--- config.mk ---
export PLATFORM = ihp-sg13g2
export DESIGN_NAME = dmem_arbiter_flat
export DESIGN_NICKNAME = d
export VERILOG_FILES = /design/src/rtl/dmem_arbiter_if.sv /design/src/rtl/dmem_arbiter.sv /design/src/flat_wrapper.sv
export SDC_FILE = /design/constraint.sdc
export NUM_CORES = 1
export LEC_CHECK = 0
export ABC_CLOCK_PERIOD_IN_PS = 1900
export BUFFER_PORTS_ARGS = -buffer_cell sg13g2_buf_2
export CORE_MARGIN = 17
export CORE_UTILIZATION = 41
export DETAILED_ROUTE_END_ITERATION = 16
export GPL_TIMING_DRIVEN = 0
export PLACE_DENSITY = 0.82
export SETUP_SLACK_MARGIN = 0.5
export SLEW_MARGIN = 20
export SYNTH_ARGS = -nofsm -noshare
export SYNTH_HDL_FRONTEND = slang
export SYNTH_SLANG_ARGS = --single-unit
--- constraint.sdc ---
create_clock -name clk -period 1.9 [get_ports clk]
set_clock_uncertainty 0.2 [all_clocks]
set_input_delay 0.285 -clock clk [delete_from_list [all_inputs] [get_ports clk]]
set_output_delay 0.285 -clock clk [all_outputs]
set_load 0.1 [all_outputs]
--- src/rtl/dmem_arbiter_if.sv ---
`default_nettype none
// ============================================================================
// Module   : dmem_arbiter_if
// Brief    : Bundle of cpu, DMA, init and data-memory signals around the arbiter
// Revision : 1.0 - initial release
// ============================================================================
interface dmem_arbiter_if;
  logic        init_start;
  logic        init_busy;
  logic        init_done;
  logic        cpu_req;
  logic        cpu_we;
  logic [31:0] cpu_addr;
  logic [31:0] cpu_wdata;
  logic [31:0] cpu_rdata;
  logic        cpu_stall;
  logic        dma_req;
  logic        dma_we;
  logic [31:0] dma_addr;
  logic [31:0] dma_wdata;
  logic        dma_ack;
  logic [31:0] dma_rdata;
  logic [31:0] mem_address;
  logic [31:0] mem_write_data;
  logic        mem_write;
  logic        mem_read;
  logic [31:0] mem_rdata;
  logic        addr_err;

  modport slave (
    input  init_start, cpu_req, cpu_we, cpu_addr, cpu_wdata,
           dma_req, dma_we, dma_addr, dma_wdata, mem_rdata,
    output init_busy, init_done, cpu_rdata, cpu_stall, dma_ack, dma_rdata,
           mem_address, mem_write_data, mem_write, mem_read, addr_err
  );

  modport master (
    output init_start, cpu_req, cpu_we, cpu_addr, cpu_wdata,
           dma_req, dma_we, dma_addr, dma_wdata, mem_rdata,
    input  init_busy, init_done, cpu_rdata, cpu_stall, dma_ack, dma_rdata,
           mem_address, mem_write_data, mem_write, mem_read, addr_err
  );
endinterface
`default_nettype wire

--- src/rtl/dmem_arbiter.sv ---
`default_nettype none
// ============================================================================
// Module   : dmem_arbiter
// Brief    : Init-fill sequencer plus cpu/DMA arbiter for a single-port dmem
// Revision : 1.0 - initial release
// ============================================================================
module dmem_arbiter #(
  parameter int          MEM_BYTES    = 256,
  parameter int          INIT_WORDS   = 10,
  parameter logic [31:0] INIT_VALUE   = 32'd5,
  parameter int          STARVE_LIMIT = 4
) (
  input  wire logic   clk,
  input  wire logic   reset,
  dmem_arbiter_if.slave bus
);

  localparam int          c_CNT_W    = $clog2(INIT_WORDS + 1);
  localparam int          c_ST_W     = $clog2(STARVE_LIMIT + 1);
  localparam logic [31:0] c_MAX_ADDR = 32'(MEM_BYTES - 4);

  typedef enum logic [0:0] {
    ST_IDLE = 1'b0,
    ST_INIT = 1'b1
  } state_t;

  state_t              r_state;
  logic [c_CNT_W-1:0]  r_init_cnt;
  logic [c_ST_W-1:0]   r_starve;
  logic                r_init_prev;
  logic                r_init_done;
  logic                r_dma_ack;
  logic [31:0]         r_dma_rdata;
  logic                r_addr_err;

  logic                w_idle;
  logic                w_init;
  logic                w_init_rise;
  logic                w_dma_ok;
  logic                w_starved;
  logic                w_grant_dma;
  logic                w_grant_cpu;
  logic                w_sel_we;
  logic [31:0]         w_sel_addr;
  logic [31:0]         w_sel_wdata;
  logic                w_illegal;
  logic                w_access;

  // Combinational outputs are forced quiet while reset is held.
  assign w_idle      = (r_state == ST_IDLE) && !reset;
  assign w_init      = (r_state == ST_INIT) && !reset;
  assign w_init_rise = bus.init_start && !r_init_prev;
  assign w_dma_ok    = bus.dma_req && !r_dma_ack;
  assign w_starved   = (r_starve == c_ST_W'(STARVE_LIMIT));
  assign w_grant_dma = w_idle && w_dma_ok && (w_starved || !bus.cpu_req);
  assign w_grant_cpu = w_idle && bus.cpu_req && !w_grant_dma;

  assign w_sel_we    = w_grant_dma ? bus.dma_we    : bus.cpu_we;
  assign w_sel_addr  = w_grant_dma ? bus.dma_addr  : bus.cpu_addr;
  assign w_sel_wdata = w_grant_dma ? bus.dma_wdata : bus.cpu_wdata;
  assign w_illegal   = (w_sel_addr[1:0] != 2'b00) || (w_sel_addr > c_MAX_ADDR);
  assign w_access    = (w_grant_cpu || w_grant_dma) && !w_illegal;

  always_comb begin
    bus.mem_write      = 1'b0;
    bus.mem_read       = 1'b0;
    bus.mem_address    = '0;
    bus.mem_write_data = '0;
    if (w_init) begin
      bus.mem_write      = 1'b1;
      bus.mem_address    = {{(30 - c_CNT_W){1'b0}}, r_init_cnt, 2'b00};
      bus.mem_write_data = INIT_VALUE;
    end else if (w_access) begin
      bus.mem_write   = w_sel_we;
      bus.mem_read    = !w_sel_we;
      bus.mem_address = w_sel_addr;
      if (w_sel_we) begin
        bus.mem_write_data = w_sel_wdata;
      end
    end
  end

  assign bus.cpu_stall = bus.cpu_req && !w_grant_cpu && !reset;
  assign bus.cpu_rdata = (w_grant_cpu && !w_illegal && !bus.cpu_we) ? bus.mem_rdata : '0;
  assign bus.init_busy = (r_state == ST_INIT);
  assign bus.init_done = r_init_done;
  assign bus.dma_ack   = r_dma_ack;
  assign bus.dma_rdata = r_dma_rdata;
  assign bus.addr_err  = r_addr_err;

  always_ff @(posedge clk or posedge reset) begin
    if (reset) begin
      r_state     <= ST_IDLE;
      r_init_cnt  <= '0;
      r_starve    <= '0;
      r_init_prev <= 1'b0;
      r_init_done <= 1'b0;
      r_dma_ack   <= 1'b0;
      r_dma_rdata <= '0;
      r_addr_err  <= 1'b0;
    end else begin
      r_init_prev <= bus.init_start;
      r_init_done <= 1'b0;
      r_dma_ack   <= w_grant_dma;
      if (w_grant_dma) begin
        r_dma_rdata <= (w_illegal || w_sel_we) ? 32'd0 : bus.mem_rdata;
      end
      if ((w_grant_cpu || w_grant_dma) && w_illegal) begin
        r_addr_err <= 1'b1;
      end
      case (r_state)
        ST_IDLE: begin
          if (w_init_rise) begin
            r_state    <= ST_INIT;
            r_init_cnt <= '0;
          end
          if (w_grant_dma || !bus.dma_req) begin
            r_starve <= '0;
          end else if (w_grant_cpu && !w_starved) begin
            r_starve <= r_starve + 1'b1;
          end
        end
        ST_INIT: begin
          if (r_init_cnt == c_CNT_W'(INIT_WORDS - 1)) begin
            r_state     <= ST_IDLE;
            r_init_cnt  <= '0;
            r_init_done <= 1'b1;
          end else begin
            r_init_cnt <= r_init_cnt + 1'b1;
          end
        end
        default: r_state <= ST_IDLE;
      endcase
    end
  end

endmodule
`default_nettype wire
--- src/flat_wrapper.sv ---
// flat-port wrapper written by rule: the top's interface ports become plain ports
module dmem_arbiter_flat 
#(
  parameter int          MEM_BYTES    = 256,
  parameter int          INIT_WORDS   = 10,
  parameter logic [31:0] INIT_VALUE   = 32'd5,
  parameter int          STARVE_LIMIT = 4
)
  (clk, reset, bus_init_start, bus_cpu_req, bus_cpu_we, bus_cpu_addr, bus_cpu_wdata, bus_dma_req, bus_dma_we, bus_dma_addr, bus_dma_wdata, bus_mem_rdata, bus_init_busy, bus_init_done, bus_cpu_rdata, bus_cpu_stall, bus_dma_ack, bus_dma_rdata, bus_mem_address, bus_mem_write_data, bus_mem_write, bus_mem_read, bus_addr_err);
  dmem_arbiter_if bus_i ();
  input  wire logic clk;
  input  wire logic reset;
  input wire logic [$bits(bus_i.init_start)-1:0] bus_init_start;
  input wire logic [$bits(bus_i.cpu_req)-1:0] bus_cpu_req;
  input wire logic [$bits(bus_i.cpu_we)-1:0] bus_cpu_we;
  input wire logic [$bits(bus_i.cpu_addr)-1:0] bus_cpu_addr;
  input wire logic [$bits(bus_i.cpu_wdata)-1:0] bus_cpu_wdata;
  input wire logic [$bits(bus_i.dma_req)-1:0] bus_dma_req;
  input wire logic [$bits(bus_i.dma_we)-1:0] bus_dma_we;
  input wire logic [$bits(bus_i.dma_addr)-1:0] bus_dma_addr;
  input wire logic [$bits(bus_i.dma_wdata)-1:0] bus_dma_wdata;
  input wire logic [$bits(bus_i.mem_rdata)-1:0] bus_mem_rdata;
  output wire logic [$bits(bus_i.init_busy)-1:0] bus_init_busy;
  output wire logic [$bits(bus_i.init_done)-1:0] bus_init_done;
  output wire logic [$bits(bus_i.cpu_rdata)-1:0] bus_cpu_rdata;
  output wire logic [$bits(bus_i.cpu_stall)-1:0] bus_cpu_stall;
  output wire logic [$bits(bus_i.dma_ack)-1:0] bus_dma_ack;
  output wire logic [$bits(bus_i.dma_rdata)-1:0] bus_dma_rdata;
  output wire logic [$bits(bus_i.mem_address)-1:0] bus_mem_address;
  output wire logic [$bits(bus_i.mem_write_data)-1:0] bus_mem_write_data;
  output wire logic [$bits(bus_i.mem_write)-1:0] bus_mem_write;
  output wire logic [$bits(bus_i.mem_read)-1:0] bus_mem_read;
  output wire logic [$bits(bus_i.addr_err)-1:0] bus_addr_err;
  assign bus_i.init_start = bus_init_start;
  assign bus_i.cpu_req = bus_cpu_req;
  assign bus_i.cpu_we = bus_cpu_we;
  assign bus_i.cpu_addr = bus_cpu_addr;
  assign bus_i.cpu_wdata = bus_cpu_wdata;
  assign bus_i.dma_req = bus_dma_req;
  assign bus_i.dma_we = bus_dma_we;
  assign bus_i.dma_addr = bus_dma_addr;
  assign bus_i.dma_wdata = bus_dma_wdata;
  assign bus_i.mem_rdata = bus_mem_rdata;
  assign bus_init_busy = bus_i.init_busy;
  assign bus_init_done = bus_i.init_done;
  assign bus_cpu_rdata = bus_i.cpu_rdata;
  assign bus_cpu_stall = bus_i.cpu_stall;
  assign bus_dma_ack = bus_i.dma_ack;
  assign bus_dma_rdata = bus_i.dma_rdata;
  assign bus_mem_address = bus_i.mem_address;
  assign bus_mem_write_data = bus_i.mem_write_data;
  assign bus_mem_write = bus_i.mem_write;
  assign bus_mem_read = bus_i.mem_read;
  assign bus_addr_err = bus_i.addr_err;
  dmem_arbiter #(.MEM_BYTES(MEM_BYTES), .INIT_WORDS(INIT_WORDS), .INIT_VALUE(INIT_VALUE), .STARVE_LIMIT(STARVE_LIMIT)) u_core (.clk(clk), .reset(reset), .bus(bus_i));
endmodule
== Word-level counts from Yosys, hierarchy flattened ==
Cells that the tools add are included.

* Add/subtract/negate cells: 2
* $lt $le $gt $ge: 1
* Equality and inequality tests: 3
* Mux-type cells: 24
* Bitwise operators: 1
* Reduce and logical (&&, ||, !) cells: 34

{| class="wikitable"
|+ Operators with widths
! kind !! count
|-
| $mux W32 || 9
|-
| $gt A32 B8 Y1 const B || 1
|-
| $logic_and A1 B1 Y1 || 15
|-
| $logic_not A1 Y1 || 11
|-
| $mux W1 || 9
|-
| $mux W4 || 2
|-
| $pmux W4 S2 || 1
|-
| $mux W3 || 2
|-
| $logic_or A1 B1 Y1 || 5
|-
| $add A4 B1 Y4 const B || 1
|-
| $eq A4 B4 Y1 const B || 1
|-
| $reduce_bool A2 Y1 || 2
|-
| $add A3 B1 Y3 const B || 1
|-
| $eq A3 B3 Y1 const B || 1
|-
| $ne A2 B1 Y1 const B || 1
|-
| $pmux W1 S2 || 1
|-
| $reduce_and A2 Y1 || 1
|-
| $not A1 Y1 || 1
|}

* Flip-flop bits (word level): 44
* Input port bits: 167
* Logic and storage cells: 73

== Depth between registers and ports, before layout ==
Gate-level depths: netlist (run 1).

* Depth in word-level cells: 11
* Mapped depth: 8

== Worst setup path after synthesis (run 1) ==
OpenSTA, ideal clock, no wires.

* Path type: register -> output
* Start point: register u_core.r_state, in the netlist u_core.bus.init_busy
* End point: output port bus_mem_read
* Arrival: 2423 ps
* Required time: 1415 ps
* Slack: -1008 ps
* Stages on the path, launching flop included: 8
* Buffers on the path: 2
* Cell sequence: dfrbpq_1 -> nor2_2 -> and2_1 -> nand2_1 -> buf_4 -> buf_1 -> a21oi_1 -> nor4_1

* Longest elaborated chain between the ends: 11
* Elaborated cells between the ends (all ways): 19

{| class="wikitable"
|+ Ends and longest elaborated chain
! item !! line !! RTL
|-
| from (decl) || dmem_arbiter.sv:27 || <nowiki>state_t r_state;</nowiki>
|-
| from (signal assigned) || dmem_arbiter.sv:93 || <nowiki>r_state <= ST_IDLE;</nowiki>
|-
| from (signal assigned) || dmem_arbiter.sv:114 || <nowiki>r_state <= ST_INIT;</nowiki>
|-
| from (signal assigned) || dmem_arbiter.sv:125 || <nowiki>r_state <= ST_IDLE;</nowiki>
|-
| $not A1 Y1 || dmem_arbiter.sv:50 || <nowiki>assign w_idle = (r_state == ST_IDLE) && !reset;</nowiki>
|-
| $logic_and A1 B1 Y1 || dmem_arbiter.sv:50 ||
|-
| $logic_and A1 B1 Y1 (2 in series) || dmem_arbiter.sv:55 || <nowiki>assign w_grant_dma = w_idle && w_dma_ok && (w_starved || !bus.cpu_req);</nowiki>
|-
| $mux W32 || dmem_arbiter.sv:59 || <nowiki>assign w_sel_addr = w_grant_dma ? bus.dma_addr : bus.cpu_addr;</nowiki>
|-
| $gt A32 B8 Y1 / $reduce_bool A2 Y1 (equally long branches) || dmem_arbiter.sv:61 || <nowiki>assign w_illegal = (w_sel_addr[1:0] != 2'b00) || (w_sel_addr > c_MAX_ADDR);</nowiki>
|-
| $logic_or A1 B1 Y1 || dmem_arbiter.sv:61 ||
|-
| $logic_not A1 Y1 || dmem_arbiter.sv:62 || <nowiki>assign w_access = (w_grant_cpu || w_grant_dma) && !w_illegal;</nowiki>
|-
| $logic_and A1 B1 Y1 || dmem_arbiter.sv:62 ||
|-
| $mux W1 || dmem_arbiter.sv:73 || <nowiki>end else if (w_access) begin</nowiki>
|-
| $mux W1 (*) || dmem_arbiter.sv:69 || <nowiki>if (w_init) begin</nowiki>
|-
| to (decl) || flat_wrapper.sv:32 || <nowiki>output wire logic [$bits(bus_i.mem_read)-1:0] bus_mem_read;</nowiki>
|}

Every way passes the cells marked *; elsewhere a longest branch is shown, timed or not.

== Final worst setup path (run 1) ==
* Start point: register u_core.r_starve[2]
* End point: output port bus_mem_write_data[23]

* Longest elaborated chain between the ends: 10
* Elaborated cells between the ends (all ways): 17

{| class="wikitable"
|+ Ends and longest elaborated chain
! item !! line !! RTL
|-
| from (decl) || dmem_arbiter.sv:29 || <nowiki>logic [c_ST_W-1:0] r_starve;</nowiki>
|-
| from (signal assigned) || dmem_arbiter.sv:120 || <nowiki>r_starve <= r_starve + 1'b1;</nowiki>
|-
| $eq A3 B3 Y1 (*) || dmem_arbiter.sv:54 || <nowiki>assign w_starved = (r_starve == c_ST_W'(STARVE_LIMIT));</nowiki>
|-
| $logic_or A1 B1 Y1 (*) || dmem_arbiter.sv:55 ||
|-
| $logic_and A1 B1 Y1 (*) || dmem_arbiter.sv:55 ||
|-
| $mux W32 || dmem_arbiter.sv:59 ||
|-
| $gt A32 B8 Y1 / $reduce_bool A2 Y1 (equally long branches) || dmem_arbiter.sv:61 ||
|-
| $logic_or A1 B1 Y1 || dmem_arbiter.sv:61 ||
|-
| $logic_not A1 Y1 || dmem_arbiter.sv:62 ||
|-
| $logic_and A1 B1 Y1 || dmem_arbiter.sv:62 ||
|-
| $mux W32 (*) || dmem_arbiter.sv:73 ||
|-
| $mux W32 (*) || dmem_arbiter.sv:69 ||
|-
| to (decl) || flat_wrapper.sv:30 || <nowiki>output wire logic [$bits(bus_i.mem_write_data)-1:0] bus_mem_write_data;</nowiki>
|}

Marked as above.

==> flow_results.xml, run 1 <==
<?xml version="1.0" encoding="UTF-8"?>
<metrics>
  <group name="floorplan">
    <metric name="floorplan.initialDensity" unit="">0.426</metric>
    <metric name="tapcell.inserted" unit="">0</metric>
    <metric name="die_width" unit="µm">151</metric>
    <metric name="row_count" unit="">30</metric>
    <metric name="floorplan.die.height" unit="µm">151</metric>
    <metric name="ios" unit="">302</metric>
    <metric name="die_area" unit="µm²">22900</metric>
    <metric name="fp.coreArea" unit="µm²">13200</metric>
  </group>
  <group name="clock_network">
    <metric name="cts_buffers" unit="">9</metric>
    <metric name="clk_path_buf_depth" unit="">2</metric>
    <metric name="clk_sinks" unit="">44</metric>
    <metric name="clkSlewWorstSetupHoldPaths" unit="ns">0.05</metric>
    <metric name="clock_tree.root_cell" unit="">sg13g2_buf_4</metric>
    <metric name="cts-htree-levels" unit="">3</metric>
    <metric name="cts_tree" unit="">built</metric>
    <metric name="worstSkewPairLatency" unit="ns">0.22</metric>
  </group>
  <group name="sta">
    <metric name="timing.final.ws_setup" unit="ns">-0.255</metric>
    <metric name="clock.fmax" unit="MHz">464</metric>
    <metric name="max_slew_margin" unit="">0.897</metric>
    <metric name="rsz0062_at_grt" unit="">true</metric>
    <metric name="report.final.setup_viol" unit="">74</metric>
    <metric name="final-hold-violation-count" unit="">0</metric>
    <metric name="drv_fanout" unit="">0</metric>
    <metric name="post-route-period-util" unit="">1.13</metric>
    <metric name="timing.hold.ws" unit="ns">0.0575</metric>
    <metric name="layout_min_cycle_time" unit="ns">2.16</metric>
    <metric name="slew_viol_final" unit="">0</metric>
    <metric name="worstMarginPinSlew" unit="ns">0.259</metric>
  </group>
  <group name="drt">
    <metric name="vias_per_cell" unit="">6.15</metric>
    <metric name="detailroute.wirelength.metal4" unit="mm">2.72</metric>
    <metric name="remaining_antenna_violation_count_after_routing" unit="">0</metric>
    <metric name="post-route-drc-count" unit="">0</metric>
    <metric name="detailedRoute.firstIterationViolations" unit="">522</metric>
    <metric name="metal3_length" unit="mm">11.9</metric>
    <metric name="wl_metal2" unit="mm">13.9</metric>
    <metric name="drt_first_pass_iters" unit="">4</metric>
    <metric name="detailroute.via_count" unit="">5073</metric>
    <metric name="routed_wl" unit="mm">28.6</metric>
    <metric name="wire_per_inst" unit="µm">34.6</metric>
  </group>
  <group name="cells_and_area">
    <metric name="nets" unit="">987</metric>
    <metric name="design_area" unit="µm²">12100</metric>
    <metric name="post_route_cells_drive_above_1_share" unit="">0.502</metric>
    <metric name="num_antenna_cells" unit="">0</metric>
    <metric name="area_delta_synth_final" unit="%">114</metric>
  </group>
  <group name="worst_setup_path">
    <metric name="worstPathArrival" unit="ns">1.67</metric>
    <metric name="timing.critical_path.fanout_max" unit="">8</metric>
    <metric name="cp-start-kind" unit="">flop</metric>
    <metric name="worst_setup_path_end_kind" unit="">output pin</metric>
    <metric name="worstSetupPathType" unit="">flop to output pin</metric>
    <metric name="rr_startpoint" unit="">u_core.r_starve[2]</metric>
    <metric name="rr_endpoint" unit="">u_core.bus.addr_err</metric>
    <metric name="r2r_setup_slack" unit="ns">-0.20</metric>
    <metric name="reg2regPathDepth" unit="">19</metric>
    <metric name="worst-endpoint-required" unit="ns">1.41</metric>
  </group>
  <group name="global_routing">
    <metric name="first_global_vias" unit="">4784</metric>
    <metric name="use_metal3" unit="">0.222</metric>
    <metric name="globalRouteTotalUtil" unit="">0.155</metric>
    <metric name="grt_start_max_net_pins" unit="">11</metric>
    <metric name="grt_pass1_wl" unit="mm">39.5</metric>
    <metric name="global_route.peak_usage_layer" unit="">Metal2</metric>
    <metric name="metal4_usage" unit="">0.0121</metric>
    <metric name="antenna_violations_before_repair" unit="">0</metric>
    <metric name="grt_remaining_overflow" unit="">0</metric>
    <metric name="metal2_usage" unit="">0.410</metric>
  </group>
  <group name="synth">
    <metric name="synth.area.top_cells" unit="">sg13g2_dfrbpq_1, sg13g2_and2_1, sg13g2_nand2_1, sg13g2_a221oi_1, sg13g2_a21o_1</metric>
    <metric name="syn_warnings" unit="">1</metric>
    <metric name="syn_inst" unit="">409</metric>
    <metric name="netlist_area" unit="µm²">5640</metric>
    <metric name="netlist.top_cell.by_area" unit="">sg13g2_dfrbpq_1</metric>
    <metric name="synth_ff_type" unit="">sg13g2_dfrbpq_1</metric>
    <metric name="netlist-cell-type-count" unit="">30</metric>
    <metric name="yosys_register_bits" unit="">44</metric>
    <metric name="synthMostInstantiatedCell" unit="">sg13g2_nand2_1</metric>
    <metric name="synth.avg_cell_area" unit="µm²">13.8</metric>
    <metric name="seq_area_frac_synth" unit="">0.382</metric>
    <metric name="synth_top_area_share" unit="">0.382</metric>
    <metric name="synth_top_cells_by_count" unit="">sg13g2_nand2_1, sg13g2_and2_1, sg13g2_buf_1</metric>
  </group>
  <group name="run_status">
    <metric name="status" unit="">finished, violations left</metric>
    <metric name="failed_checks" unit="">negative setup slack</metric>
  </group>
  <group name="hold_path">
    <metric name="hold_path.startpoint" unit="">bus_mem_rdata[2]</metric>
    <metric name="hold-path-endpoint" unit="">u_core.bus.dma_rdata[2]</metric>
    <metric name="min_path_type" unit="">primary input to flop</metric>
    <metric name="min_path_cells" unit="">2</metric>
  </group>
  <group name="pwr">
    <metric name="power_switching" unit="µW">963</metric>
    <metric name="comb_power_share" unit="">0.371</metric>
    <metric name="p_int" unit="µW">1990</metric>
    <metric name="power_switching_share" unit="">0.326</metric>
    <metric name="total_leakage_power" unit="µW">0.259</metric>
    <metric name="max-vdd-ir-drop" unit="mV">5.06</metric>
    <metric name="power_frac_seq" unit="">0.485</metric>
    <metric name="power_density_relative_to_cell_area" unit="nW/µm²">245</metric>
    <metric name="part_of_the_power_in_the_clock_network" unit="">0.144</metric>
  </group>
  <group name="place">
    <metric name="hpwlAfterDp" unit="mm">18.6</metric>
    <metric name="port_buffers" unit="">275</metric>
    <metric name="place_congestion" unit="">0.650</metric>
    <metric name="placed_area" unit="µm²">8950</metric>
  </group>
  <group name="run">
    <metric name="drv_cap" unit="">0</metric>
  </group>
</metrics>
-- cells by family after synthesis --
| group | share of synthesized area |
|---|---|
| other | 0.00129 |
| multiplexers | 0.00322 |
| XOR/XNOR | 0.00515 |
| AND/OR/NAND/NOR | 0.291 |
| AO/OA/AOI/OAI | 0.219 |
| flip-flops | 0.382 |
| buffers and inverters | 0.0975 |
-- through the flow --
step	TNS (ns)	worst slack (ns)	std cells	util	total power (µW)
global placement	-5.63	-0.104	709	0.657	2230
floorplan	-16.02	-0.443	434	-	2010
global route	-22.63	-0.374	825	0.912	3050
detailed placement	-33.10	-0.431	746	0.677	2280
finish	-15.84	-0.255	825	0.912	2950
CTS	-6.23	-0.172	806	0.874	2850
-- routing by layer --
| layer | share of wire | vias to the layer above |
|---|---|---|
| Metal1 | - | 2243 |
| Metal2 | 0.49 | 2457 |
| Metal3 | 0.42 | 371 |
| Metal4 | 0.095 | 2 |
| Metal5 | 0.00042 | - |
-- critical path, stage by stage, from the launching register on --
cell	delay (ns)
sg13g2_dfrbpq_2	0.19
sg13g2_nor2b_2	0.11
sg13g2_a21o_1	0.13
sg13g2_buf_2	0.10
sg13g2_buf_8	0.08
sg13g2_and3_1	0.13
sg13g2_a22oi_1	0.08
sg13g2_buf_4	0.12
sg13g2_buf_8	0.09
sg13g2_buf_16	0.07
sg13g2_a221oi_1	0.16
sg13g2_buf_8	0.18
-- power groups by stage --
stage	registers (µW)	clock network [µW]	logic, µW
floorplan	1480	0	532
global placement	1440	0	790
detailed placement	1440	0	838
CTS	1420	414	1010
global route	1440	465	1150
finish	1430	425	1090
-- repair_timing --
action / 4_1_cts / 5_1_grt
hold endpoints to repair: 1 / 0
resized for setup: 255 / 32
hold buffers: 1 / 0
pin swaps: 37 / 24
setup buffers: 43 / 18
setup endpoints to repair: 109 / 106
-- flip-flops by register name, summed over array words and instances, names as in the netlist --
signal	flops
u_core.bus.dma_ack	1
u_core.r_starve	3
u_core.bus.dma_rdata	32
u_core.r_init_prev	1
u_core.bus.init_done	1
u_core.bus.addr_err	1
u_core.bus.init_busy	1
u_core.r_init_cnt	4
-- placed cells by master (no fill, tap or decap), drive strengths merged, types with 3 or more instances in the layout --
cell type    n
a21o        36
nand3        5
nor4        15
and2        65
nor2b        4
nand4        3
and3         6
inv         16
tielo       26
a22oi        4
a21oi       13
buf        444
a221oi      32
o21ai       17
nor2         6
nand2       80
dfrbpq      44
-- layout make-up --
| cell class | instances | area (µm²) |
|---|---|---|
| Buffer | 58 | 889 |
| Clock buffer | 12 | 152 |
| Clock inverter | 4 | 21.8 |
| Fill cell | 345 | 1160 |
| Inverter | 12 | 96.2 |
| Multi-Input combinational cell | 294 | 3100 |
| Sequential cell | 44 | 2160 |
| Tie cell | 26 | 189 |
| Timing Repair Buffer | 375 | 5450 |
-- worst max-delay path by stage --
stage                         startpoint                endpoint  depth (start not counted)
global route          u_core.r_starve[2]  bus_mem_write_data[14]                         11
CTS                   u_core.r_starve[2]  bus_mem_write_data[16]                         11
floorplan           u_core.bus.init_busy  bus_mem_write_data[10]                          8
finish                u_core.r_starve[2]  bus_mem_write_data[23]                         11
detailed placement                 reset  bus_mem_write_data[24]                         12
global placement         bus_cpu_addr[8]  bus_mem_write_data[18]                          9
(Power assumes the default switching activity.)
==> inputs of run 2 (changes only) <==
ABC_AREA = 1   (was unset)
==> run 2 against run 1 <==
The flow still finishes with violations (negative setup slack); first-iteration DRC count up 12%; sequential share of layout area fell by 0.26 points; maximum frequency shrank 10%; synthesized cell count increased by 15%; sequential power about the same; core utilization is 1.3 points higher; critical path depth is 13 higher; via count up 4.3%; clock power rose by 3%; critical endpoint is now u_core.r_starve[0]; largest power group unchanged.
==> flow_results.xml, run 2 <==
<?xml version="1.0" encoding="UTF-8"?>
<metrics>
  <group name="run_status">
    <metric name="status" unit="">finished, violations left</metric>
    <metric name="failed_checks" unit="">negative setup slack</metric>
  </group>
  <group name="drt">
    <metric name="detailedRoute.firstIterationViolations" unit="">587</metric>
    <metric name="detailroute.via_count" unit="">5290</metric>
    <metric name="wire_per_inst" unit="µm">34.9</metric>
    <metric name="drt_first_pass_iters" unit="">7</metric>
    <metric name="vias_per_cell" unit="">5.96</metric>
    <metric name="routed_wl" unit="mm">31.0</metric>
    <metric name="remaining_antenna_violation_count_after_routing" unit="">0</metric>
    <metric name="post-route-drc-count" unit="">0</metric>
  </group>
  <group name="worst_setup_path">
    <metric name="timing.critical_path.fanout_max" unit="">3</metric>
    <metric name="worstPathArrival" unit="ns">2.32</metric>
    <metric name="worstSetupPathType" unit="">flop to flop</metric>
    <metric name="worst-endpoint-required" unit="ns">1.82</metric>
    <metric name="cp-start-kind" unit="">flop</metric>
    <metric name="worst_setup_path_end_kind" unit="">flop</metric>
    <metric name="worst_path_dominant_cell_family" unit="">buffers and inverters</metric>
    <metric name="critPathMostFrequentCell" unit="">sg13g2_buf_1</metric>
    <metric name="crit_path_cell_trace" unit="">inv_4 -&gt; nand3b_1 -&gt; buf_1 -&gt; buf_1 -&gt; buf_2 -&gt; buf_2 -&gt; buf_1 -&gt; buf_2 -&gt; buf_8 -&gt; buf_1 -&gt; buf_1 -&gt; buf_2 -&gt; buf_1 -&gt; buf_1 -&gt; buf_1 -&gt; buf_1 -&gt; buf_1 -&gt; buf_1 -&gt; buf_1 -&gt; buf_2 -&gt; nand2_2 -&gt; nor2b_2 -&gt; nor2_2 -&gt; a21oi_2</metric>
    <metric name="worst_path_largest_cell_delay" unit="ns">0.21</metric>
    <metric name="r2r_setup_slack" unit="ns">-0.50</metric>
    <metric name="cp_num_buf_inv" unit="">19</metric>
    <metric name="critical_path.slowest_cell" unit="">sg13g2_dfrbpq_2</metric>
  </group>
  <group name="sta">
    <metric name="max_slew_margin" unit="">0.880</metric>
    <metric name="worstMarginPinSlew" unit="ns">0.302</metric>
    <metric name="post-route-period-util" unit="">1.26</metric>
    <metric name="layout_min_cycle_time" unit="ns">2.40</metric>
    <metric name="report.final.setup_viol" unit="">101</metric>
    <metric name="final-hold-violation-count" unit="">0</metric>
    <metric name="clock.fmax" unit="MHz">416</metric>
    <metric name="drv_fanout" unit="">0</metric>
    <metric name="setup-tns-final" unit="ns">-31.72</metric>
    <metric name="rsz0062_at_grt" unit="">true</metric>
    <metric name="slew_viol_final" unit="">0</metric>
    <metric name="timing.final.ws_setup" unit="ns">-0.503</metric>
    <metric name="timing.hold.ws" unit="ns">0.0349</metric>
  </group>
  <group name="synth">
    <metric name="syn_inst" unit="">470</metric>
    <metric name="synthMostInstantiatedCell" unit="">sg13g2_nand2_1</metric>
    <metric name="synth.area.top_cells" unit="">sg13g2_dfrbpq_1, sg13g2_nand2_1, sg13g2_o21ai_1, sg13g2_a21oi_1, sg13g2_nor2_1</metric>
    <metric name="synth_top_cells_by_count" unit="">sg13g2_nand2_1, sg13g2_o21ai_1, sg13g2_dfrbpq_1</metric>
    <metric name="seq_area_frac_synth" unit="">0.383</metric>
    <metric name="netlist.top_cell.by_area" unit="">sg13g2_dfrbpq_1</metric>
    <metric name="synth_top_area_share" unit="">0.383</metric>
    <metric name="synth_ff_type" unit="">sg13g2_dfrbpq_1</metric>
    <metric name="netlist-cell-type-count" unit="">24</metric>
    <metric name="syn_warnings" unit="">1</metric>
    <metric name="synth.avg_cell_area" unit="µm²">12.0</metric>
    <metric name="yosys_register_bits" unit="">44</metric>
    <metric name="netlist_area" unit="µm²">5630</metric>
  </group>
  <group name="cells_and_area">
    <metric name="nets" unit="">1049</metric>
    <metric name="fillerInstances" unit="">297</metric>
    <metric name="num_antenna_cells" unit="">0</metric>
    <metric name="area_delta_synth_final" unit="%">117</metric>
    <metric name="largest_reg_flops" unit="">32</metric>
    <metric name="post_route_cells_drive_above_1_share" unit="">0.514</metric>
    <metric name="layout_common_cells" unit="">sg13g2_buf_2, sg13g2_nand2_1, sg13g2_buf_8, sg13g2_buf_1, sg13g2_o21ai_1</metric>
    <metric name="most_common_library_cell_in_the_layout_ignoring_fill_and_taps" unit="">sg13g2_buf_2</metric>
  </group>
  <group name="floorplan">
    <metric name="die_area" unit="µm²">22900</metric>
    <metric name="die_width" unit="µm">151</metric>
    <metric name="floorplan.initialDensity" unit="">0.426</metric>
    <metric name="fp.coreArea" unit="µm²">13200</metric>
    <metric name="tapcell.inserted" unit="">0</metric>
    <metric name="row_count" unit="">30</metric>
    <metric name="floorplan.die.height" unit="µm">151</metric>
    <metric name="ios" unit="">302</metric>
  </group>
  <group name="clock_network">
    <metric name="cts-htree-levels" unit="">3</metric>
    <metric name="clock_tree.root_cell" unit="">sg13g2_buf_4</metric>
    <metric name="cts_buffers" unit="">9</metric>
    <metric name="worstSkewPairLatency" unit="ns">0.24</metric>
    <metric name="cts_tree" unit="">built</metric>
    <metric name="clk_sinks" unit="">44</metric>
    <metric name="clk_path_buf_depth" unit="">2</metric>
    <metric name="clkSlewWorstSetupHoldPaths" unit="ns">0.06</metric>
  </group>
  <group name="hold_path">
    <metric name="min_path_type" unit="">primary input to flop</metric>
  </group>
  <group name="global_routing">
    <metric name="first_global_vias" unit="">4560</metric>
    <metric name="grt_remaining_overflow" unit="">0</metric>
    <metric name="globalRouteTotalUtil" unit="">0.150</metric>
    <metric name="grt_pass1_wl" unit="mm">37.9</metric>
    <metric name="grt_start_max_net_pins" unit="">11</metric>
    <metric name="antenna_violations_before_repair" unit="">0</metric>
  </group>
  <group name="pwr">
    <metric name="report.power.total" unit="µW">3000</metric>
    <metric name="total_leakage_power" unit="µW">0.251</metric>
    <metric name="power_density_relative_to_cell_area" unit="nW/µm²">245</metric>
    <metric name="max-vdd-ir-drop" unit="mV">7.91</metric>
  </group>
  <group name="place">
    <metric name="place_congestion" unit="">0.637</metric>
    <metric name="hpwlAfterDp" unit="mm">18.4</metric>
    <metric name="port_buffers" unit="">275</metric>
  </group>
  <group name="run">
    <metric name="drv_cap" unit="">0</metric>
  </group>
</metrics>
## run 2: cell types whose count changed in the layout (fill, tap and decap cells not counted), sizes merged, moves of 29 or more
cell | previous run | this run
a221oi | 32 | 0
nor2 | 6 | 43
nand2 | 80 | 155
nor2b | 4 | 33
a21o | 36 | 2
and2 | 65 | 2
o21ai | 17 | 47
a21oi | 13 | 43
## run 2: worst min-delay path, delay by kind of cell
kind | cells | cell delay (ns)
AO/OA/AOI/OAI | 1 | 0.05
buffers and inverters | 1 | 0.06
AND/OR/NAND/NOR | 1 | 0.04
## run 2: kinds of logic after synthesis
kind of cell	count (synthesis)	share of synthesized area
DFF	44	0.383
buffers and inverters	79	0.116
AOI/OAI and AO/OA	92	0.150
xor gates and xnor gates	1	0.00258
and+or+nand+nor	253	0.347
other	1	0.00129
## run 2: metrics by stage
step | worst slack (ns) | instance area, µm² | utilization | cells
global route | -0.633 | 12200 | 0.925 | 887
detailed placement | -0.667 | 9000 | 0.681 | 800
CTS | -0.206 | 11500 | 0.868 | 862
global placement | -0.169 | 8780 | 0.664 | 770
floorplan | -0.193 | 6290 | - | 495
finish | -0.503 | 12200 | 0.925 | 887
## run 2: per-layer routing
layer / vias up / wire length [µm] / part of all wire / track usage
Metal5: - / 61 / 0.0020 / 0
Metal1: 2307 / - / - / -
Metal2: 2515 / 15000 / 0.48 / 0.392
Metal4: 14 / 3510 / 0.11 / 0.0152
Metal3: 454 / 12400 / 0.40 / 0.218
## run 2: cell type report
class | count | area, µm² | area share
timing repair buffer | 376 | 5490 | 0.448
multi-input combinational | 346 | 3190 | 0.260
sequential | 44 | 2160 | 0.177
buffer | 54 | 882 | 0.0721
tie | 26 | 189 | 0.0154
inverter | 25 | 156 | 0.0128
clock buffer | 12 | 152 | 0.0125
clock inverter | 4 | 21.8 | 0.00178
## run 2: final timing paths
check / from / to / cells after the start
worst min register to register: u_core.bus.dma_rdata[16] / u_core.bus.dma_rdata[16] / 2
worst min-delay path: bus_mem_rdata[3] / u_core.bus.dma_rdata[3] / 3
worst max-delay path: u_core.r_starve[0] / u_core.r_starve[0] / 24
min in group asynchronous: reset / u_core.r_init_cnt[3] / 3
worst max register to register: u_core.r_starve[0] / u_core.r_starve[0] / 24
max in group asynchronous: reset / u_core.bus.dma_rdata[30] / 5
## run 2: power by group
part	internal [µW]	total, µW	switching [µW]
logic	428	1130	702
clock network	199	436	237
registers	1370	1430	60.4
## run 2: what timing repair did
item                       4_1_cts  5_1_grt
hold endpoints to repair         1        0
hold buffers                     1        0
pin swaps                       13       10
setup endpoints to repair      109      109
setup buffers                   45       22
gates resized for setup        254       61
